<file path="config.mk">
export PLATFORM = ihp-sg13g2
export DESIGN_NAME = lcd_byte_writer
export DESIGN_NICKNAME = d
export VERILOG_FILES = /design/src/rtl/lcd_pkg.sv /design/src/rtl/lcd_byte_writer.sv
export SDC_FILE = /design/constraint.sdc
export NUM_CORES = 1
export LEC_CHECK = 0
export BUFFER_PORTS_ARGS = -buffer_cell sg13g2_buf_2
export CORE_ASPECT_RATIO = 1.75
export CORE_MARGIN = 20
export CORE_UTILIZATION = 35
export DETAILED_ROUTE_END_ITERATION = 6
export GPL_TIMING_DRIVEN = 1
export PLACE_DENSITY = 0.5
export SLEW_MARGIN = 20
export SYNTH_ARGS = -nofsm -noshare
export SYNTH_HDL_FRONTEND = slang
export SYNTH_SLANG_ARGS = --single-unit
</file>
<file path="constraint.sdc">
create_clock -name CLK -period 1.7 [get_ports CLK]
set_input_delay 0.255 -clock CLK [delete_from_list [all_inputs] [get_ports CLK]]
set_output_delay 0.255 -clock CLK [all_outputs]
set_load 0.005 [all_outputs]
</file>
<file path="src/rtl/lcd_pkg.sv">
// lcd_pkg: shared FSM encoding, LCD pin layout, HD44780 commands and 50 MHz timing defaults.
package lcd_pkg;
  typedef enum logic [2:0] {IDLE, SETUP_H, PULSE_H, GAP, SETUP_L, PULSE_L, HOLD} state_e;
  localparam int RS_BIT = 4;
  localparam logic [7:0] CLEAR     = 8'h01;
  localparam logic [7:0] HOME      = 8'h02;
  localparam logic [7:0] FUNC_4BIT = 8'h28;
  localparam logic [7:0] ENTRY     = 8'h06;
  localparam logic [7:0] DISP_ON   = 8'h0C;
  localparam int SETUP_CYC_DEF      = 2;
  localparam int E_PULSE_CYC_DEF    = 12;
  localparam int NIBBLE_GAP_CYC_DEF = 50;
  localparam int CMD_DELAY_CYC_DEF  = 2500;
  localparam int LONG_DELAY_CYC_DEF = 82000;
  localparam int CNT_W_DEF          = 17;
endpackage

</file>
<file path="src/rtl/lcd_byte_writer.sv">
// lcd_byte_writer: writes one byte (or a lone high nibble) onto the HD44780 4-bit bus with timed E strobes.
module lcd_byte_writer
  import lcd_pkg::*;
#(
  parameter int SETUP_CYC      = SETUP_CYC_DEF,
  parameter int E_PULSE_CYC    = E_PULSE_CYC_DEF,
  parameter int NIBBLE_GAP_CYC = NIBBLE_GAP_CYC_DEF,
  parameter int CMD_DELAY_CYC  = CMD_DELAY_CYC_DEF,
  parameter int LONG_DELAY_CYC = LONG_DELAY_CYC_DEF,
  parameter int CNT_W          = CNT_W_DEF
) (
  input  logic       CLK,
  input  logic       RST,
  input  logic       wr_valid,
  output logic       wr_ready,
  input  logic       wr_rs,
  input  logic [7:0] wr_data,
  input  logic       wr_long,
  input  logic       wr_nibble,
  output logic       done,
  output logic [4:0] LCD_D,
  output logic       LCD_E
);
  localparam logic [CNT_W-1:0] SETUP_N = CNT_W'(SETUP_CYC - 1);
  localparam logic [CNT_W-1:0] PULSE_N = CNT_W'(E_PULSE_CYC - 1);
  localparam logic [CNT_W-1:0] GAP_N   = CNT_W'(NIBBLE_GAP_CYC - 1);
  localparam logic [CNT_W-1:0] CMD_N   = CNT_W'(CMD_DELAY_CYC - 1);
  localparam logic [CNT_W-1:0] LONG_N  = CNT_W'(LONG_DELAY_CYC - 1);
  state_e state_q, state_d;
  logic [CNT_W-1:0] cnt_q, cnt_d;
  logic [7:0] data_q, data_d;
  logic [4:0] lcd_d_q, lcd_d_d;
  logic rs_q, rs_d, long_q, long_d, nib_q, nib_d;
  logic e_q, e_d, done_q, done_d, ready_q, ready_d;
  logic last, take;
  logic [CNT_W-1:0] hold_n;
  assign last   = cnt_q == '0;
  assign take   = wr_valid && ready_q;
  assign hold_n = long_q ? LONG_N : CMD_N;
  always_comb begin
    state_d = state_q;
    cnt_d   = last ? cnt_q : cnt_q - 1'b1;
    rs_d    = rs_q;
    data_d  = data_q;
    long_d  = long_q;
    nib_d   = nib_q;
    lcd_d_d = lcd_d_q;
    done_d  = 1'b0;
    case (state_q)
      IDLE: if (take) begin
        state_d = SETUP_H;
        cnt_d   = SETUP_N;
        rs_d    = wr_rs;
        data_d  = wr_data;
        long_d  = wr_long;
        nib_d   = wr_nibble;
        lcd_d_d = {wr_rs, wr_data[7:4]};
      end
      SETUP_H: if (last) begin
        state_d = PULSE_H;
        cnt_d   = PULSE_N;
      end
      PULSE_H: if (last) begin
        state_d = nib_q ? HOLD : GAP;
        cnt_d   = nib_q ? hold_n : GAP_N;
      end
      GAP: begin
        // low nibble lands one cycle after E falls so the bus keeps hold time
        lcd_d_d = {rs_q, data_q[3:0]};
        if (last) begin
          state_d = SETUP_L;
          cnt_d   = SETUP_N;
        end
      end
      SETUP_L: if (last) begin
        state_d = PULSE_L;
        cnt_d   = PULSE_N;
      end
      PULSE_L: if (last) begin
        state_d = HOLD;
        cnt_d   = hold_n;
      end
      HOLD: if (last) begin
        state_d = IDLE;
        done_d  = 1'b1;
      end
      default: state_d = IDLE;
    endcase
    e_d     = state_d == PULSE_H || state_d == PULSE_L;
    ready_d = state_d == IDLE;
  end
  always_ff @(posedge CLK) begin
    if (RST) begin
      state_q <= IDLE;
      cnt_q   <= '0;
      rs_q    <= 1'b0;
      data_q  <= '0;
      long_q  <= 1'b0;
      nib_q   <= 1'b0;
      lcd_d_q <= '0;
      e_q     <= 1'b0;
      done_q  <= 1'b0;
      ready_q <= 1'b0;
    end else begin
      state_q <= state_d;
      cnt_q   <= cnt_d;
      rs_q    <= rs_d;
      data_q  <= data_d;
      long_q  <= long_d;
      nib_q   <= nib_d;
      lcd_d_q <= lcd_d_d;
      e_q     <= e_d;
      done_q  <= done_d;
      ready_q <= ready_d;
    end
  end
  assign wr_ready = ready_q;
  assign done     = done_q;
  assign LCD_D    = lcd_d_q;
  assign LCD_E    = e_q;
endmodule

</file>
<file path="ihp-sg13g2_excerpts/config.mk">
# Some lines of ihp-sg13g2/config.mk
# The design's config.mk overrides what is set with ?=.
export DONT_USE_CELLS += \
sg13g2_lgcp_1 \
sg13g2_sighold \
sg13g2_slgcp_1 \
sg13g2_dfrbp_2
export CORE_MARGIN ?= 17.5
export PLACE_DENSITY ?= 0.65
export MIN_ROUTING_LAYER    ?= Metal2
export MAX_ROUTING_LAYER    ?= Metal5
</file>
<file path="ihp-sg13g2_excerpts/tech.lef">
# Some lines of ihp-sg13g2/lef/sg13g2_tech.lef
LAYER Metal1
  TYPE ROUTING ;
  DIRECTION HORIZONTAL ;
  PITCH 0.42 ;
  WIDTH 0.16 ;
END Metal1
LAYER Metal2
  TYPE ROUTING ;
  DIRECTION VERTICAL ;
  PITCH 0.48 ;
  WIDTH 0.20 ;
END Metal2
LAYER Metal3
  TYPE ROUTING ;
  DIRECTION HORIZONTAL ;
  PITCH 0.42 ;
  WIDTH 0.20 ;
END Metal3
LAYER Metal4
  TYPE ROUTING ;
  DIRECTION VERTICAL ;
  PITCH 0.48 ;
  WIDTH 0.20 ;
END Metal4
LAYER Metal5
  TYPE ROUTING ;
  DIRECTION HORIZONTAL ;
  PITCH 0.42 ;
  WIDTH 0.20 ;
END Metal5
# Some lines of ihp-sg13g2/lef/sg13g2_stdcell.lef
SITE CoreSite
  CLASS CORE ;
  SIZE 0.48 BY 3.78 ;
END CoreSite
</file>
<file path="ihp-sg13g2_excerpts/setRC.tcl">
# Some lines of ihp-sg13g2/setRC.tcl
# kohm/um and pF/um, for estimates until the routed wires are extracted.
set_layer_rc -layer Metal2 -resistance 2.53519E-03 -capacitance 1.69121E-04
set_layer_rc -layer Metal3 -resistance 1.54329E-03 -capacitance 1.82832E-04
set_layer_rc -layer Metal4 -resistance 6.31424E-04 -capacitance 1.66454E-04
set_layer_rc -layer Metal5 -resistance 6.84051E-04 -capacitance 8.57431E-05
set_wire_rc -signal -resistance 2.07259E-03 -capacitance 1.73072E-04
set_wire_rc -clock -resistance 2.48603E-03 -capacitance 1.44812E-04
</file>
<file path="ihp-sg13g2_excerpts/cells.lib">
/* Parts of the Liberty data used for synthesis and timing (excerpt, values as in the source). It
   holds, for a selection of cell families, the type with the most total area after synthesis (run
   1). It also covers part of the worst setup path after layout (run 1). Some of that path's arcs
   have their delay table, in full. The other tables are samples, cut to their first index points.
   Everything else is left out. */
/* ihp-sg13g2/lib/sg13g2_stdcell_typ_1p20V_25C.lib */
library (sg13g2_stdcell_typ_1p20V_25C) {
  delay_model : table_lookup;
  capacitive_load_unit (1,pf);
  leakage_power_unit : "1pW";
  time_unit : "1ns";
  voltage_unit : "1V";
  nom_temperature : 25;
  nom_voltage : 1.2;
  operating_conditions (sg13g2_stdcell_typ_1p20V_25C) {
    process : 1;
    temperature : 25;
    voltage : 1.2;
  }
  lu_table_template (TIMING_DELAY_7x7ds1) {
    variable_1 : input_net_transition;
    variable_2 : total_output_net_capacitance;
  }
  power_lut_template (passive_POWER_7x1ds1) {
    variable_1 : input_transition_time;
  }
  cell (sg13g2_a21oi_1) {
    area : 9.072;
    cell_leakage_power : 114.477;
    pin (Y) {
      direction : "output";
      function : "!((A1*A2)+B1)";
      max_capacitance : 0.3;
    }
    pin (A1) {
      direction : "input";
      capacitance : 0.00301392;
      rise_capacitance : 0.00298592;
      fall_capacitance : 0.00304192;
    }
    pin (A2) {
      direction : "input";
      capacitance : 0.00304949;
      rise_capacitance : 0.00309582;
      fall_capacitance : 0.00300316;
    }
    pin (B1) {
      direction : "input";
      capacitance : 0.00287829;
      rise_capacitance : 0.0029488;
      fall_capacitance : 0.00280779;
    }
  }
  cell (sg13g2_and4_1) {
    area : 14.5152;
    pin (X) {
      direction : "output";
      function : "(A*B*C*D)";
      max_capacitance : 0.3;
      timing () {
        related_pin : "C";
        timing_sense : positive_unate;
        timing_type : combinational;
        cell_rise (TIMING_DELAY_7x7ds1) {
          index_1 ("0.0186, 0.0966, 0.174, 0.3294, 0.6408, 1.263, 2.5074");
          index_2 ("0.001, 0.0234, 0.039, 0.0648, 0.108, 0.18, 0.3");
          values ( \
            "0.135677, 0.218892, 0.264012, 0.336482, 0.456441, 0.65585, 0.988265", \
            "0.163985, 0.247489, 0.292928, 0.36531, 0.48539, 0.684994, 1.01794", \
            "0.185561, 0.270213, 0.315775, 0.388469, 0.508559, 0.708161, 1.04128", \
            "0.219531, 0.307341, 0.353256, 0.42628, 0.546785, 0.74646, 1.07889", \
            "0.270197, 0.363509, 0.410133, 0.483019, 0.603446, 0.803371, 1.13614", \
            "0.337828, 0.445484, 0.495133, 0.56716, 0.688023, 0.887675, 1.21953", \
            "0.431613, 0.562597, 0.6174, 0.694354, 0.817206, 1.01706, 1.35046" \
          );
        }
      }
    }
    pin (A) {
      direction : "input";
      capacitance : 0.00236977;
      rise_capacitance : 0.0023564;
      fall_capacitance : 0.00238314;
    }
    pin (B) {
      direction : "input";
      capacitance : 0.00249579;
      rise_capacitance : 0.00253026;
      fall_capacitance : 0.00246131;
    }
    pin (C) {
      direction : "input";
      capacitance : 0.00249119;
      rise_capacitance : 0.00253497;
      fall_capacitance : 0.00244741;
    }
    pin (D) {
      direction : "input";
      capacitance : 0.00249915;
      rise_capacitance : 0.00255237;
      fall_capacitance : 0.00244592;
    }
  }
  cell (sg13g2_buf_1) {
    area : 7.2576;
    pin (X) {
      direction : "output";
      function : "A";
      max_capacitance : 0.3;
      timing () {
        related_pin : "A";
        timing_sense : positive_unate;
        timing_type : combinational;
        cell_fall (TIMING_DELAY_7x7ds1) {
          index_1 ("0.0186, 0.0966, 0.174, 0.3294, 0.6408, 1.263, 2.5074");
          index_2 ("0.001, 0.0234, 0.039, 0.0648, 0.108, 0.18, 0.3");
          values ( \
            "0.0526983, 0.107891, 0.142774, 0.200168, 0.296146, 0.455843, 0.722237", \
            "0.0854813, 0.142136, 0.177085, 0.234525, 0.330515, 0.491617, 0.756459", \
            "0.105421, 0.163464, 0.198522, 0.256115, 0.352066, 0.511884, 0.778005", \
            "0.132725, 0.194589, 0.229552, 0.287209, 0.383192, 0.54323, 0.809102", \
            "0.16867, 0.237272, 0.27227, 0.32979, 0.425438, 0.585066, 0.851331", \
            "0.212305, 0.292907, 0.329177, 0.387075, 0.482603, 0.641712, 0.908017", \
            "0.262584, 0.362418, 0.402889, 0.463657, 0.559591, 0.719389, 0.985341" \
          );
        }
      }
    }
    pin (A) {
      direction : "input";
      capacitance : 0.00226339;
      rise_capacitance : 0.00229273;
      fall_capacitance : 0.00223405;
    }
  }
  cell (sg13g2_dfrbpq_1) {
    area : 48.9888;
    cell_leakage_power : 510.516;
    pin (Q) {
      direction : "output";
      function : "IQ";
      max_capacitance : 0.3;
      timing () {
        related_pin : "CLK";
        timing_sense : non_unate;
        timing_type : rising_edge;
        cell_fall (TIMING_DELAY_7x7ds1) {
          index_1 ("0.0186, 0.0966, 0.174, 0.3294, 0.6408, 1.263, 2.5074");
          index_2 ("0.001, 0.0234, 0.039, 0.0648, 0.108, 0.18, 0.3");
          values ( \
            "0.154285, 0.209118, 0.243731, 0.300859, 0.396453, 0.555453, 0.820278", \
            "0.191894, 0.246853, 0.281603, 0.338701, 0.434144, 0.593605, 0.857955", \
            "0.217177, 0.272107, 0.306819, 0.363899, 0.459339, 0.618299, 0.883161", \
            "0.253708, 0.308658, 0.343414, 0.400468, 0.495945, 0.654813, 0.919667", \
            "0.304544, 0.359502, 0.394272, 0.451322, 0.546755, 0.705678, 0.97054", \
            "0.373717, 0.428682, 0.463415, 0.520528, 0.615938, 0.774976, 1.03977", \
            "0.460282, 0.51517, 0.549932, 0.607023, 0.702482, 0.861511, 1.12629" \
          );
        }
      }
    }
    pin (CLK) {
      direction : "input";
      capacitance : 0.00276968;
      rise_capacitance : 0.00296935;
      fall_capacitance : 0.00253673;
      internal_power () {
        rise_power (passive_POWER_7x1ds1) {
          index_1 ("0.0186, 0.0966");
          values ( \
            "0.0110468, 0.0106605" \
          );
        }
      }
    }
    pin (D) {
      direction : "input";
      capacitance : 0.00141962;
      rise_capacitance : 0.00140953;
      fall_capacitance : 0.00142972;
    }
    pin (RESET_B) {
      direction : "input";
      capacitance : 0.00508666;
      rise_capacitance : 0.00509659;
      fall_capacitance : 0.00507838;
    }
    ff (IQ,IQN) {
      clear : "RESET_B'";
      clocked_on : "CLK";
      next_state : "D";
    }
  }
  cell (sg13g2_nand2_1) {
    area : 7.2576;
    cell_leakage_power : 81.2456;
    pin (Y) {
      direction : "output";
      function : "!(A*B)";
      max_capacitance : 0.3;
    }
    pin (A) {
      direction : "input";
      capacitance : 0.00288593;
      rise_capacitance : 0.00292764;
      fall_capacitance : 0.00284422;
    }
    pin (B) {
      direction : "input";
      capacitance : 0.00297812;
      rise_capacitance : 0.00309603;
      fall_capacitance : 0.0028602;
    }
  }
  cell (sg13g2_o21ai_1) {
    area : 9.072;
    cell_leakage_power : 126.64;
    pin (Y) {
      direction : "output";
      function : "!((A1+A2)*B1)";
      max_capacitance : 0.3;
    }
    pin (A1) {
      direction : "input";
      capacitance : 0.00337155;
      rise_capacitance : 0.00346418;
      fall_capacitance : 0.00327892;
    }
    pin (A2) {
      direction : "input";
      capacitance : 0.0033406;
      rise_capacitance : 0.00352754;
      fall_capacitance : 0.00315366;
    }
    pin (B1) {
      direction : "input";
      capacitance : 0.00320963;
      rise_capacitance : 0.00329962;
      fall_capacitance : 0.00311964;
    }
  }
}
</file>
-- Cells and area after synthesis (run 1), for the excerpt's cell types
- instances and area (library cell ; count ; area (sq um)):
    dfrbpq_1 ; 35 ; 1714.6
    nand2_1 ; 28 ; 203.2
    a21oi_1 ; 21 ; 190.5
    o21ai_1 ; 17 ; 154.2
    buf_1 ; 11 ; 79.8
    and4_1 ; 1 ; 14.5
    types not in the excerpt (19) ; 104 ; 1052.4
    all cells ; 217 ; 3409.3

-- Slew, load and delay along the final worst setup path (run 1)
Extracted parasitics: loads include the wires, and delays are computed at the effective capacitance, not at the whole load.
- path kind: reg2reg
- launch clock arrival: 0.2282 ns
- arcs (library cell ; pins ; edge in and out ; input wire delay (ns) ; slew at the input (ns) ; output load (pF) ; arc delay (ns)):
    dfrbpq_1 ; CLK to Q ; rise to fall ; 0.0000 ; 0.0409 ; 0.0237 ; 0.2204
    or4_1 ; A to X ; fall to fall ; 0.0002 ; 0.0786 ; 0.0304 ; 0.3120
    nor3_2 ; B to Y ; fall to rise ; 0.0002 ; 0.1243 ; 0.0150 ; 0.1598
    nand3_1 ; B to Y ; rise to fall ; 0.0002 ; 0.1325 ; 0.0184 ; 0.2036
    buf_1 ; A to X ; fall to fall ; 0.0002 ; 0.1779 ; 0.0222 ; 0.1609
    mux2_1 ; S to X ; fall to rise ; 0.0002 ; 0.0791 ; 0.0040 ; 0.1506
    and4_1 ; C to X ; rise to rise ; 0.0000 ; 0.0359 ; 0.0017 ; 0.1445
- data arrival time: 1.5812 ns
- required time: 1.8123 ns
- setup slack: 0.2311 ns

==> results.rst, run 1 <==
.. list-table::
   :header-rows: 1

   * - Metric
     - Value
   * - Largest stage delay on the critical path
     - 0.31 ns
   * - Signed area change from the synthesized netlist to the final layout
     - 18.4%
   * - Transition time at the pin with the least slew margin
     - around 0.34 ns
   * - Average cell area after synthesis
     - 15.7 µm²
   * - Synth area leaders
     - dfrbpq_1 (50%), nand2_1 (6.0%), a21oi_1 (5.6%), o21ai_1 (4.5%), nor2_1 (4.0%)
   * - Wire length on Metal3
     - between 2000 and 2500 µm
   * - Initial antenna violation count
     - 0
   * - Metal4 Usage GRT
     - 0%
   * - Maximum vdd ir drop
     - a little over 0.007 V
   * - Max Cap Viol
     - 0
   * - Total power of the final layout
     - between 2000 and 3000 µW
   * - Number of placement rows
     - 33
   * - RSZ-0062 raised after global routing
     - no
   * - Overall fraction of global-route tracks in use
     - slightly above 5%
   * - Synth area leader
     - dfrbpq_1
   * - Critical Path Source Type
     - flip-flop
   * - Run status
     - finished clean
   * - Count of endpoints failing hold in the final timing report
     - 0
   * - Post-synthesis instance total
     - 217
   * - Number of buffers on the longest clock path
     - 2
   * - Class of the most critical hold timing path
     - primary input to flip-flop
   * - Number of buffers added on ports
     - 21
   * - Die Y
     - about 170 µm
   * - Kind of end point of the critical path
     - flip-flop
   * - Total routed wire length on the Metal2 layer
     - a little under 4000 µm
   * - Max-slew violation count
     - 0
   * - Power density normalized to cell area
     - between 600 and 700 nW/µm²
   * - Routed wire per std cell
     - 22.6 µm
   * - Drt first-iter violations
     - just over 100
   * - CTS hold repair buffers
     - 0
   * - I/O Pins
     - 22
   * - Overall die area
     - 19,500 µm²
   * - Setup CP Type
     - flip-flop to flip-flop
   * - Static power due to leakage
     - between 0.3 and 0.4 µW
   * - FF+latch count, synth
     - 35
   * - Max-fanout violation count
     - 0
   * - Cell Area, Synth
     - approximately 3400 µm²
   * - Final critical-path required period
     - around 1.5 ns
   * - Post-detail-place hpwl
     - about 5300 µm
   * - Clock root buffer
     - buf_4
   * - Cell family contributing the most delay on the critical path
     - simple AND/OR/NAND/NOR gates
   * - N_taps
     - 0
   * - Worst Path Required
     - approximately 1.8 ns
   * - Number of global-route vias before repair
     - roughly 1,600
   * - Clock-pin slew on the worst setup and hold paths
     - ~0.040 ns
   * - GRT overflow
     - 0
   * - Number of nets in the finished design
     - a little over 300
   * - Routed Metal4 length
     - roughly 220 µm
   * - Cell at the slowest stage of the critical path
     - or4_1
   * - Largest clock skew in the final design
     - roughly 0.0023 ns
   * - Metal3 track demand over resource
     - between 6 and 7%
   * - Number of iterations in the first detailed-routing pass
     - 4
   * - Peak Freq
     - a little under 700 MHz
   * - Fraction of the cycle the final worst path needs
     - 86.4%
   * - DRC errors left
     - 0
   * - Number of endpoints failing setup at the final stage
     - 0
   * - Top library cells by usage in the layout, fill and taps aside
     - dfrbpq_1 (35), tiehi (35), nand2_1 (28)
   * - Critical-path cell list
     - or4_1 -> nor3_2 -> nand3_1 -> buf_1 -> mux2_1 -> and4_1
   * - Die width
     - approximately 110 µm
   * - Fraction of final layout cells with drive strength greater than 1
     - a little under an eighth
   * - Share of Yosys cell area claimed by the top area cell type
     - around 50%
   * - Number of gates given a new drive strength after cts
     - 0
   * - Aggregate routed wire length
     - between 6000 and 7000 µm
   * - Post-Route Setup TNS
     - 0 ns
   * - Fraction of the yosys area taken by sequential cells
     - 50.3%
   * - Number of vias per cell
     - approximately 5.6
   * - Arr. time, crit path
     - about 1.6 ns
   * - Global placement routability congestion
     - 0.492
   * - Clock latency at the later pin of the worst-skew pair
     - roughly 0.23 ns
   * - Count of synthesis-stage warnings from yosys
     - 1
   * - Post-CTS repair timing setup buffer count
     - 0
   * - Pin count of the biggest net entering global routing
     - 9
   * - Area of the core
     - between 9000 and 10,000 µm²
   * - Inserted Diodes
     - 0
   * - Total clock buffers created by CTS
     - 9
   * - Clock tree from TritonCTS
     - built
   * - Number of library cell types mapped by synthesis
     - 25
   * - Post-route ant nets
     - 0
   * - Total via count in the routed design
     - approximately 1,600
   * - Wire length of the first global-routing pass
     - between 10,000 and 15,000 µm
   * - Clock H-tree levels
     - 3
   * - Filler cells
     - 621
   * - Layer with the highest usage after global routing
     - Metal2
   * - Metal2 track utilization from global routing
     - approximately 15%
   * - Starting Density
     - a little under two fifths
   * - Max Fanout on Critical Path
     - 6
   * - Worst slew margin
     - just under 90%
   * - Buffers plus inverters on the worst setup path
     - 1
   * - Total number of clock tree sinks
     - 35
## cells in the mapped netlist
cell,number
or3_1,2
or2_1,2
a21o_1,3
buf_4,2
nor3_2,2
a221oi_1,6
nand2_1,28
o21ai_1,17
a21oi_1,21
and4_1,1
and2_1,9
dfrbpq_1,35
nor3_1,9
nand3_1,8
inv_1,9
or4_1,3
xnor2_1,5
buf_1,11
nor2_1,19
nor2b_1,6
nand4_1,5
mux2_1,1
nor4_1,7
xor2_1,5
tiehi,1
## where the power goes
| part | switching (µW) | internal, µW |
|---|---|---|
| clock network | 206 | 203 |
| registers | 110 | 1370 |
| logic | 471 | 352 |
## state kept, by name (all words and copies together) (netlist names), 3 cells and up
signal / count
data_q: 4
cnt_q: 17
LCD_D: 5
state_q: 3
## routing by layer
layer | part of all wire, % | up-vias
Metal2 | 59 | 712
Metal4 | 3.3 | 0
Metal3 | 38 | 28
Metal5 | 0 | -
Metal1 | - | 894
## logic make-up after synthesis
group           count (synthesis)  synth area share [%]
compound gates                 47                  13.8
mux                             1                 0.532
other cells                     1                 0.213
xor+xnor                       10                  4.26
flops                          35                  50.3
simple gates                  101                  26.3
buf+inv                        22                  4.63
## worst paths after layout
| kind | startpoint | to | slack [ns] | cells after the start |
|---|---|---|---|---|
| max reg2reg | cnt_q[0] | wr_ready | 0.23 | 6 |
| max | cnt_q[0] | wr_ready | 0.23 | 6 |
| min reg2reg | rs_q | rs_q | 0.30 | 2 |
| min | wr_data[0] | data_q[0] | 0.19 | 3 |
## layout make-up
type,instances,area (µm²),area share [%]
Inverter,9,49.0,1.21
Multi-Input combinational cell,159,1530,37.9
Clock inverter,5,27.2,0.674
Tie cell,35,254,6.29
Timing Repair Buffer,40,330,8.18
Clock buffer,9,131,3.24
Sequential cell,35,1710,42.5
## tightest hold or removal path, cell delays in order
cell and delay (ns):
buf_2 0.06, nand2_1 0.03, a21oi_1 0.05
## stage by stage
step	setup WS [ns]	instances	hold slack (ns)	utilization (%)	instance area [µm²]
2_1_floorplan	0.366	251	0.278	-	3660
3_3_place_gp	0.268	278	0.286	41.8	3880
3_5_place_dp	0.238	278	0.289	41.8	3880
4_1_cts	0.223	292	0.180	43.5	4040
5_1_grt	0.147	292	0.160	43.5	4040
6_report	0.231	292	0.191	43.5	4040
No activity file was read; power rests on OpenSTA's default activity.
==> run 2, diff against run 1 <==
--- a/config.mk
+++ b/config.mk
@@ -12,6 +12,7 @@
 export DETAILED_ROUTE_END_ITERATION = 6
 export GPL_TIMING_DRIVEN = 1
 export PLACE_DENSITY = 0.5
+export REMOVE_ABC_BUFFERS = 1
 export SLEW_MARGIN = 20
 export SYNTH_ARGS = -nofsm -noshare
 export SYNTH_HDL_FRONTEND = slang
==> run 2 against run 1 <==
- clock skew up 0.0033 ns
- largest cell class unchanged
- total power up 0.32%
- die area unchanged
- first-iteration DRC count up 25%
- largest power group unchanged
==> results.rst, run 2 (synthesis results as in run 1) <==
.. list-table::
   :header-rows: 1

   * - Metric
     - Value
   * - Clock tree from TritonCTS
     - built
   * - Metal4 Usage GRT
     - 0%
   * - Clock H-tree levels
     - 3
   * - Clock root buffer
     - buf_4
   * - Clock latency at the later pin of the worst-skew pair
     - roughly 0.23 ns
   * - Routed wire per std cell
     - roughly 23 µm
   * - Max Cap Viol
     - 0
   * - Inserted Diodes
     - 0
   * - I/O Pins
     - 22
   * - Max-fanout violation count
     - 0
   * - Filler cells
     - 604
   * - GRT overflow
     - 0
   * - Count of endpoints failing hold in the final timing report
     - 0
   * - Worst Path Required
     - around 1.8 ns
   * - Pint
     - slightly below 2000 µW
   * - Routed Metal4 length
     - roughly 210 µm
   * - Clock power share
     - around 15%
   * - Class of the most critical hold timing path
     - primary input to flip-flop
   * - CTS hold repair buffers
     - 0
   * - DRC errors left
     - 0
   * - Number of endpoints failing setup at the final stage
     - 0
   * - Total via count in the routed design
     - 1,674
   * - Post-route ant nets
     - 0
   * - Wire length on Metal3
     - approximately 2600 µm
   * - Slack of the worst reg-to-reg path
     - around 0.19 ns
   * - Layer with the highest usage after global routing
     - Metal2
   * - Kind of end point of the critical path
     - flip-flop
   * - Metal2 track utilization from global routing
     - about 15%
   * - Count of cells along the worst register-to-register path
     - 6
   * - Pin count of the biggest net entering global routing
     - 9
   * - Overall fraction of global-route tracks in use
     - under 10%
   * - Number of nets in the finished design
     - 303
   * - Dpl ws
     - 0.220 ns
   * - Number of gates given a new drive strength after cts
     - 0
   * - Max Fanout on Critical Path
     - 8
   * - Number of flip-flops in the largest register
     - 17
   * - Starting Density
     - a little under two fifths
   * - Metal3 track demand over resource
     - 6.92%
   * - Peak Freq
     - around 660 MHz
   * - Final critical-path required period
     - approximately 1.5 ns
   * - Final core occ
     - between 40% and 50%
   * - HP Start
     - wr_data[2]
   * - RSZ-0062 raised after global routing
     - no
   * - Maximum vdd ir drop
     - between 0.004 and 0.005 V
   * - Arr. time, crit path
     - around 1.6 ns
   * - Number of buffers added on ports
     - 21
   * - Switching share of power
     - 29.1%
   * - Largest stage delay on the critical path
     - 0.31 ns
   * - Top library cells by usage in the layout, fill and taps aside
     - dfrbpq_1 (35), tiehi (35), nand2_1 (28)
   * - Static power due to leakage
     - ~0.33 µW
   * - Hold depth
     - 3
   * - Total routed wire length on the Metal2 layer
     - 3940 µm
   * - Clock-pin slew on the worst setup and hold paths
     - roughly 0.04 ns
   * - Fraction of the cycle the final worst path needs
     - between 80 and 90%
   * - Post-detail-place hpwl
     - between 5000 and 6000 µm
   * - Post-route setup slack
     - between 0.15 and 0.2 ns
   * - Max-slew violation count
     - 0
   * - Number of vias per cell
     - ~5.7
   * - Total number of clock tree sinks
     - 35
   * - Number of iterations in the first detailed-routing pass
     - 4
   * - Run status
     - finished clean
   * - Worst slew margin
     - 88.3%
   * - Initial antenna violation count
     - 0
   * - Transition time at the pin with the least slew margin
     - between 0.2 and 0.3 ns
   * - Part of the power in registers
     - 54.5%
   * - Global placement routability congestion
     - around 0.5
   * - Die Y
     - roughly 170 µm
   * - Overall die area
     - slightly below 20,000 µm²
   * - Register with the highest flop count
     - cnt_q
   * - Final non-filler cell total
     - 292
   * - Critical Path Source Type
     - flip-flop
   * - Post-Route Setup TNS
     - 0 ns
   * - Post-CTS repair timing setup buffer count
     - 0
   * - Aggregate routed wire length
     - around 6700 µm
   * - Number of buffers on the longest clock path
     - 2
   * - Setup CP Type
     - flip-flop to flip-flop
   * - Signed area change from the synthesized netlist to the final layout
     - 18.6%
   * - Critical-path cell list
     - or4_1 -> or3_1 -> nor3_2 -> buf_1 -> nand2_1 -> a221oi_1
   * - Wire length of the first global-routing pass
     - between 10,000 and 15,000 µm
   * - Combinational share of power
     - between 30% and 40%
   * - Total power of the final layout
     - about 2700 µW
   * - Total clock buffers created by CTS
     - 9
   * - Startpoint of the worst-slack reg-to-reg timing path
     - cnt_q[0]
   * - Number of cells in the design after placement
     - around 280
   * - Area of the core
     - roughly 9300 µm²
   * - N_taps
     - 0
   * - Drt first-iter violations
     - between 100 and 150
   * - Fraction of final layout cells with drive strength greater than 1
     - 12.0%
   * - Net switching power
     - between 700 and 800 µW
   * - Number of placement rows
     - 33
   * - Number of global-route vias before repair
     - 1,633
   * - Power density normalized to cell area
     - ~670 nW/µm²
   * - Worst Hold Endpoint
     - data_q[2]
   * - Cell at the slowest stage of the critical path
     - or4_1
   * - Reg-to-Reg End
     - state_q[1]
   * - Largest clock skew in the final design
     - 0.00554 ns
   * - Die width
     - 115 µm
## run 2: cell count changes in the layout (fill, tap and decap cells not counted)
| cell | delta |
|---|---|
| buf_2 | +1 |
| buf_1 | -2 |
| buf_4 | +1 |
## run 2: power groups by stage
stage                     clock (µW)  combinational [µW]  sequential, µW
after global placement             0                 836            1500
after CTS                        424                 833            1490
after floorplan                    0                 583            1470
after global routing             464                 930            1510
after detailed placement           0                 825            1500
final                            406                 834            1480
## run 2: worst max path at each step
| stage | depth (start not counted) | to | slack [ns] | startpoint |
|---|---|---|---|---|
| after global placement | 6 | state_q[1] | 0.21 | cnt_q[0] |
| after floorplan | 5 | wr_ready | 0.22 | cnt_q[0] |
| final | 6 | state_q[1] | 0.19 | cnt_q[0] |
| after global routing | 6 | state_q[1] | 0.09 | cnt_q[0] |
| after CTS | 6 | state_q[1] | 0.19 | cnt_q[0] |
| after detailed placement | 6 | state_q[1] | 0.22 | cnt_q[0] |
## run 2: per-stage QoR
| step | area (µm²) | hold WS, ns |
|---|---|---|
| finish | 4040 | 0.191 |
| global route | 4040 | 0.163 |
| CTS | 4040 | 0.179 |
| detailed placement | 3890 | 0.295 |
| global placement | 3890 | 0.289 |
| floorplan | 3550 | 0.271 |
## run 2: worst max-delay path: cells and delay by family, from the launching register on
family / cells / cell delay [ns]
flip-flops: 1 / 0.22
AO/OA/AOI/OAI: 1 / 0.14
buffers and inverters: 1 / 0.20
AND/OR/NAND/NOR: 4 / 0.80
## run 2: metal layers
metal	share of wire, %	up-vias
Metal1	-	895
Metal2	59	742
Metal3	38	37
Metal4	3.1	0
Metal5	0	-
## run 2: layout make-up
class	instances	area, µm²	area share [%]
Timing Repair Buffer	40	339	8.39
Clock buffer	9	131	3.23
Clock inverter	5	27.2	0.673
Multi-Input combinational cell	159	1530	37.8
Sequential cell	35	1710	42.4
Tie cell	35	254	6.28
Inverter	9	49.0	1.21
==> run 3, diff against run 2 <==
--- a/config.mk
+++ b/config.mk
@@ -6,12 +6,14 @@
 export NUM_CORES = 1
 export LEC_CHECK = 0
 export BUFFER_PORTS_ARGS = -buffer_cell sg13g2_buf_2
+export CELL_PAD_IN_SITES_DETAIL_PLACEMENT = 1
+export CELL_PAD_IN_SITES_GLOBAL_PLACEMENT = 1
 export CORE_ASPECT_RATIO = 1.75
 export CORE_MARGIN = 20
 export CORE_UTILIZATION = 35
 export DETAILED_ROUTE_END_ITERATION = 6
 export GPL_TIMING_DRIVEN = 1
-export PLACE_DENSITY = 0.5
+export PLACE_DENSITY = 0.61
 export REMOVE_ABC_BUFFERS = 1
 export SLEW_MARGIN = 20
 export SYNTH_ARGS = -nofsm -noshare
==> run 3 against run 2 <==
- total power increased by 0.21%
- clock skew decreased by 0.0019 ns
- via count decreased by 3.1%
- fmax increased by 0.73%
- setup slack improved by 0.011 ns
- final area decreased by 0.31%
- register-to-register slack about the same
- core utilization decreased by 0.14 points
- first-iteration DRC count decreased by 55%
- largest power group unchanged
- highest routed layer unchanged
==> results.rst, run 3 (synthesis results as in run 1) <==
.. list-table::
   :header-rows: 1

   * - Metric
     - Value
   * - Fraction of final layout cells with drive strength greater than 1
     - between 10% and 20%
   * - Total number of clock tree sinks
     - 35
   * - Total via count in the routed design
     - approximately 1,600
   * - Cell area after placement
     - between 3000 and 4000 µm²
   * - Area of the core
     - roughly 9300 µm²
   * - Top library cells by usage in the layout, fill and taps aside
     - dfrbpq_1 (35), tiehi (35), nand2_1 (28)
   * - Largest clock skew in the final design
     - roughly 0.0036 ns
   * - Post-route setup slack
     - 0.203 ns
   * - Clock tree from TritonCTS
     - built
   * - RSZ-0062 raised after global routing
     - no
   * - Number of placement rows
     - 33
   * - Number of gates given a new drive strength after cts
     - 0
   * - Signed area change from the synthesized netlist to the final layout
     - 18.3%
   * - Post-detail-place hpwl
     - 5830 µm
   * - Aggregate routed wire length
     - between 7000 and 8000 µm
   * - Final critical-path required period
     - 1.50 ns
   * - Number of vias per cell
     - ~5.6
   * - Starting Density
     - 36.7%
   * - Max-slew violation count
     - 0
   * - Critical Path Source Type
     - flip-flop
   * - Worst slew margin
     - approximately 87%
   * - DRC errors left
     - 0
   * - Peak Freq
     - 668 MHz
   * - Critical-path cell list
     - or4_1 -> nor3_2 -> nand3_1 -> a221oi_1 -> and4_1
   * - Die width
     - between 100 and 150 µm
   * - Static power due to leakage
     - 0.314 µW
   * - CTS hold repair buffers
     - 0
   * - Initial antenna violation count
     - 0
   * - Post-Route Setup TNS
     - 0 ns
   * - Die Y
     - between 150 and 200 µm
   * - Arr. time, crit path
     - about 1.6 ns
   * - Count of endpoints failing hold in the final timing report
     - 0
   * - Register with the highest flop count
     - cnt_q
   * - Final non-filler cell total
     - around 290
   * - Number of endpoints failing setup at the final stage
     - 0
   * - I/O Pins
     - 22
   * - Cell family contributing the most delay on the critical path
     - simple AND/OR/NAND/NOR gates
   * - Clock-pin slew on the worst setup and hold paths
     - 0.04 ns
   * - Post-route ant nets
     - 0
   * - GRT overflow
     - 0
   * - Class of the most critical hold timing path
     - primary input to flip-flop
   * - Number of flip-flops in the largest register
     - 17
   * - Number of iterations in the first detailed-routing pass
     - 4
   * - Worst Path Required
     - ~1.8 ns
   * - Number of global-route vias before repair
     - around 1,700
   * - Kind of end point of the critical path
     - flip-flop
   * - Power density normalized to cell area
     - between 600 and 700 nW/µm²
   * - Number of cells in the design after placement
     - 277
   * - Clock root buffer
     - buf_4
   * - N_taps
     - 0
   * - Post-CTS repair timing setup buffer count
     - 0
   * - Clock latency at the later pin of the worst-skew pair
     - approximately 0.23 ns
   * - Number of nets in the finished design
     - between 300 and 400
   * - Fraction of the cycle the final worst path needs
     - 88.0%
   * - Overall fraction of global-route tracks in use
     - under 10%
   * - Buffers plus inverters on the worst setup path
     - 0
   * - Total clock buffers created by CTS
     - 9
   * - Inserted Diodes
     - 0
   * - Wire length of the first global-routing pass
     - 11,400 µm
   * - Post-route cell area
     - ~4000 µm²
   * - Overall die area
     - roughly 20,000 µm²
   * - Drt first-iter violations
     - 57
   * - Clock H-tree levels
     - 3
   * - Global placement routability congestion
     - 0.498
   * - Routed wire per std cell
     - ~25 µm
   * - Run status
     - finished clean
   * - Largest stage delay on the critical path
     - about 0.31 ns
   * - Maximum vdd ir drop
     - about 0.0034 V
   * - Number of buffers added on ports
     - 21
   * - Dpl ws
     - roughly 0.23 ns
   * - Setup CP Type
     - flip-flop to flip-flop
   * - Max Fanout on Critical Path
     - 6
   * - Max Cap Viol
     - 0
   * - Max-fanout violation count
     - 0
   * - Number of buffers on the longest clock path
     - 2
   * - Transition time at the pin with the least slew margin
     - 0.318 ns
   * - Cell at the slowest stage of the critical path
     - or4_1
   * - Pin count of the biggest net entering global routing
     - 9
   * - Total power of the final layout
     - roughly 2700 µW
[run 3: path summary, 6_finish.rpt]
check                                 from   endpoint  slack (ns)  depth (start not counted)
worst max register to register    cnt_q[0]   wr_ready        0.20                          5
worst min-delay path            wr_data[0]  data_q[0]        0.20                          3
worst min register to register        rs_q       rs_q        0.30                          2
worst max-delay path              cnt_q[0]   wr_ready        0.20                          5
[run 3: power by group]
part           total, µW  internal [µW]  switching, µW
clock                401            202            198
sequential          1480           1370            107
combinational        848            353            495
total               2730           1930            800
[run 3: through the flow]
stage | util (%) | hold slack [ns]
after global placement | 41.7 | 0.288
after global routing | 43.4 | 0.180
after detailed placement | 41.7 | 0.293
after floorplan | - | 0.271
after CTS | 43.4 | 0.184
final | 43.4 | 0.196
[run 3: metal layers]
layer   routed length [µm]  track usage (%)
Metal3                2590             7.28
Metal5                   0                0
Metal2                4370             16.2
Metal4                 232                0
[run 3: worst register-to-register path, stage delays in order (launching register included)]
cell and delay (ns):
dfrbpq_1 0.22, or4_1 0.31, nor3_2 0.16, nand3_1 0.25, a221oi_1 0.24, and4_1 0.19
[run 3: area by class of cell]
cell class / instances / area (µm²)
fill: 686 / 5250
inverter: 9 / 49.0
sequential: 35 / 1710
timing repair buffer: 39 / 327
tie: 35 / 254
clock buffer: 9 / 131
clock inverter: 5 / 27.2
multi-input combinational: 159 / 1530
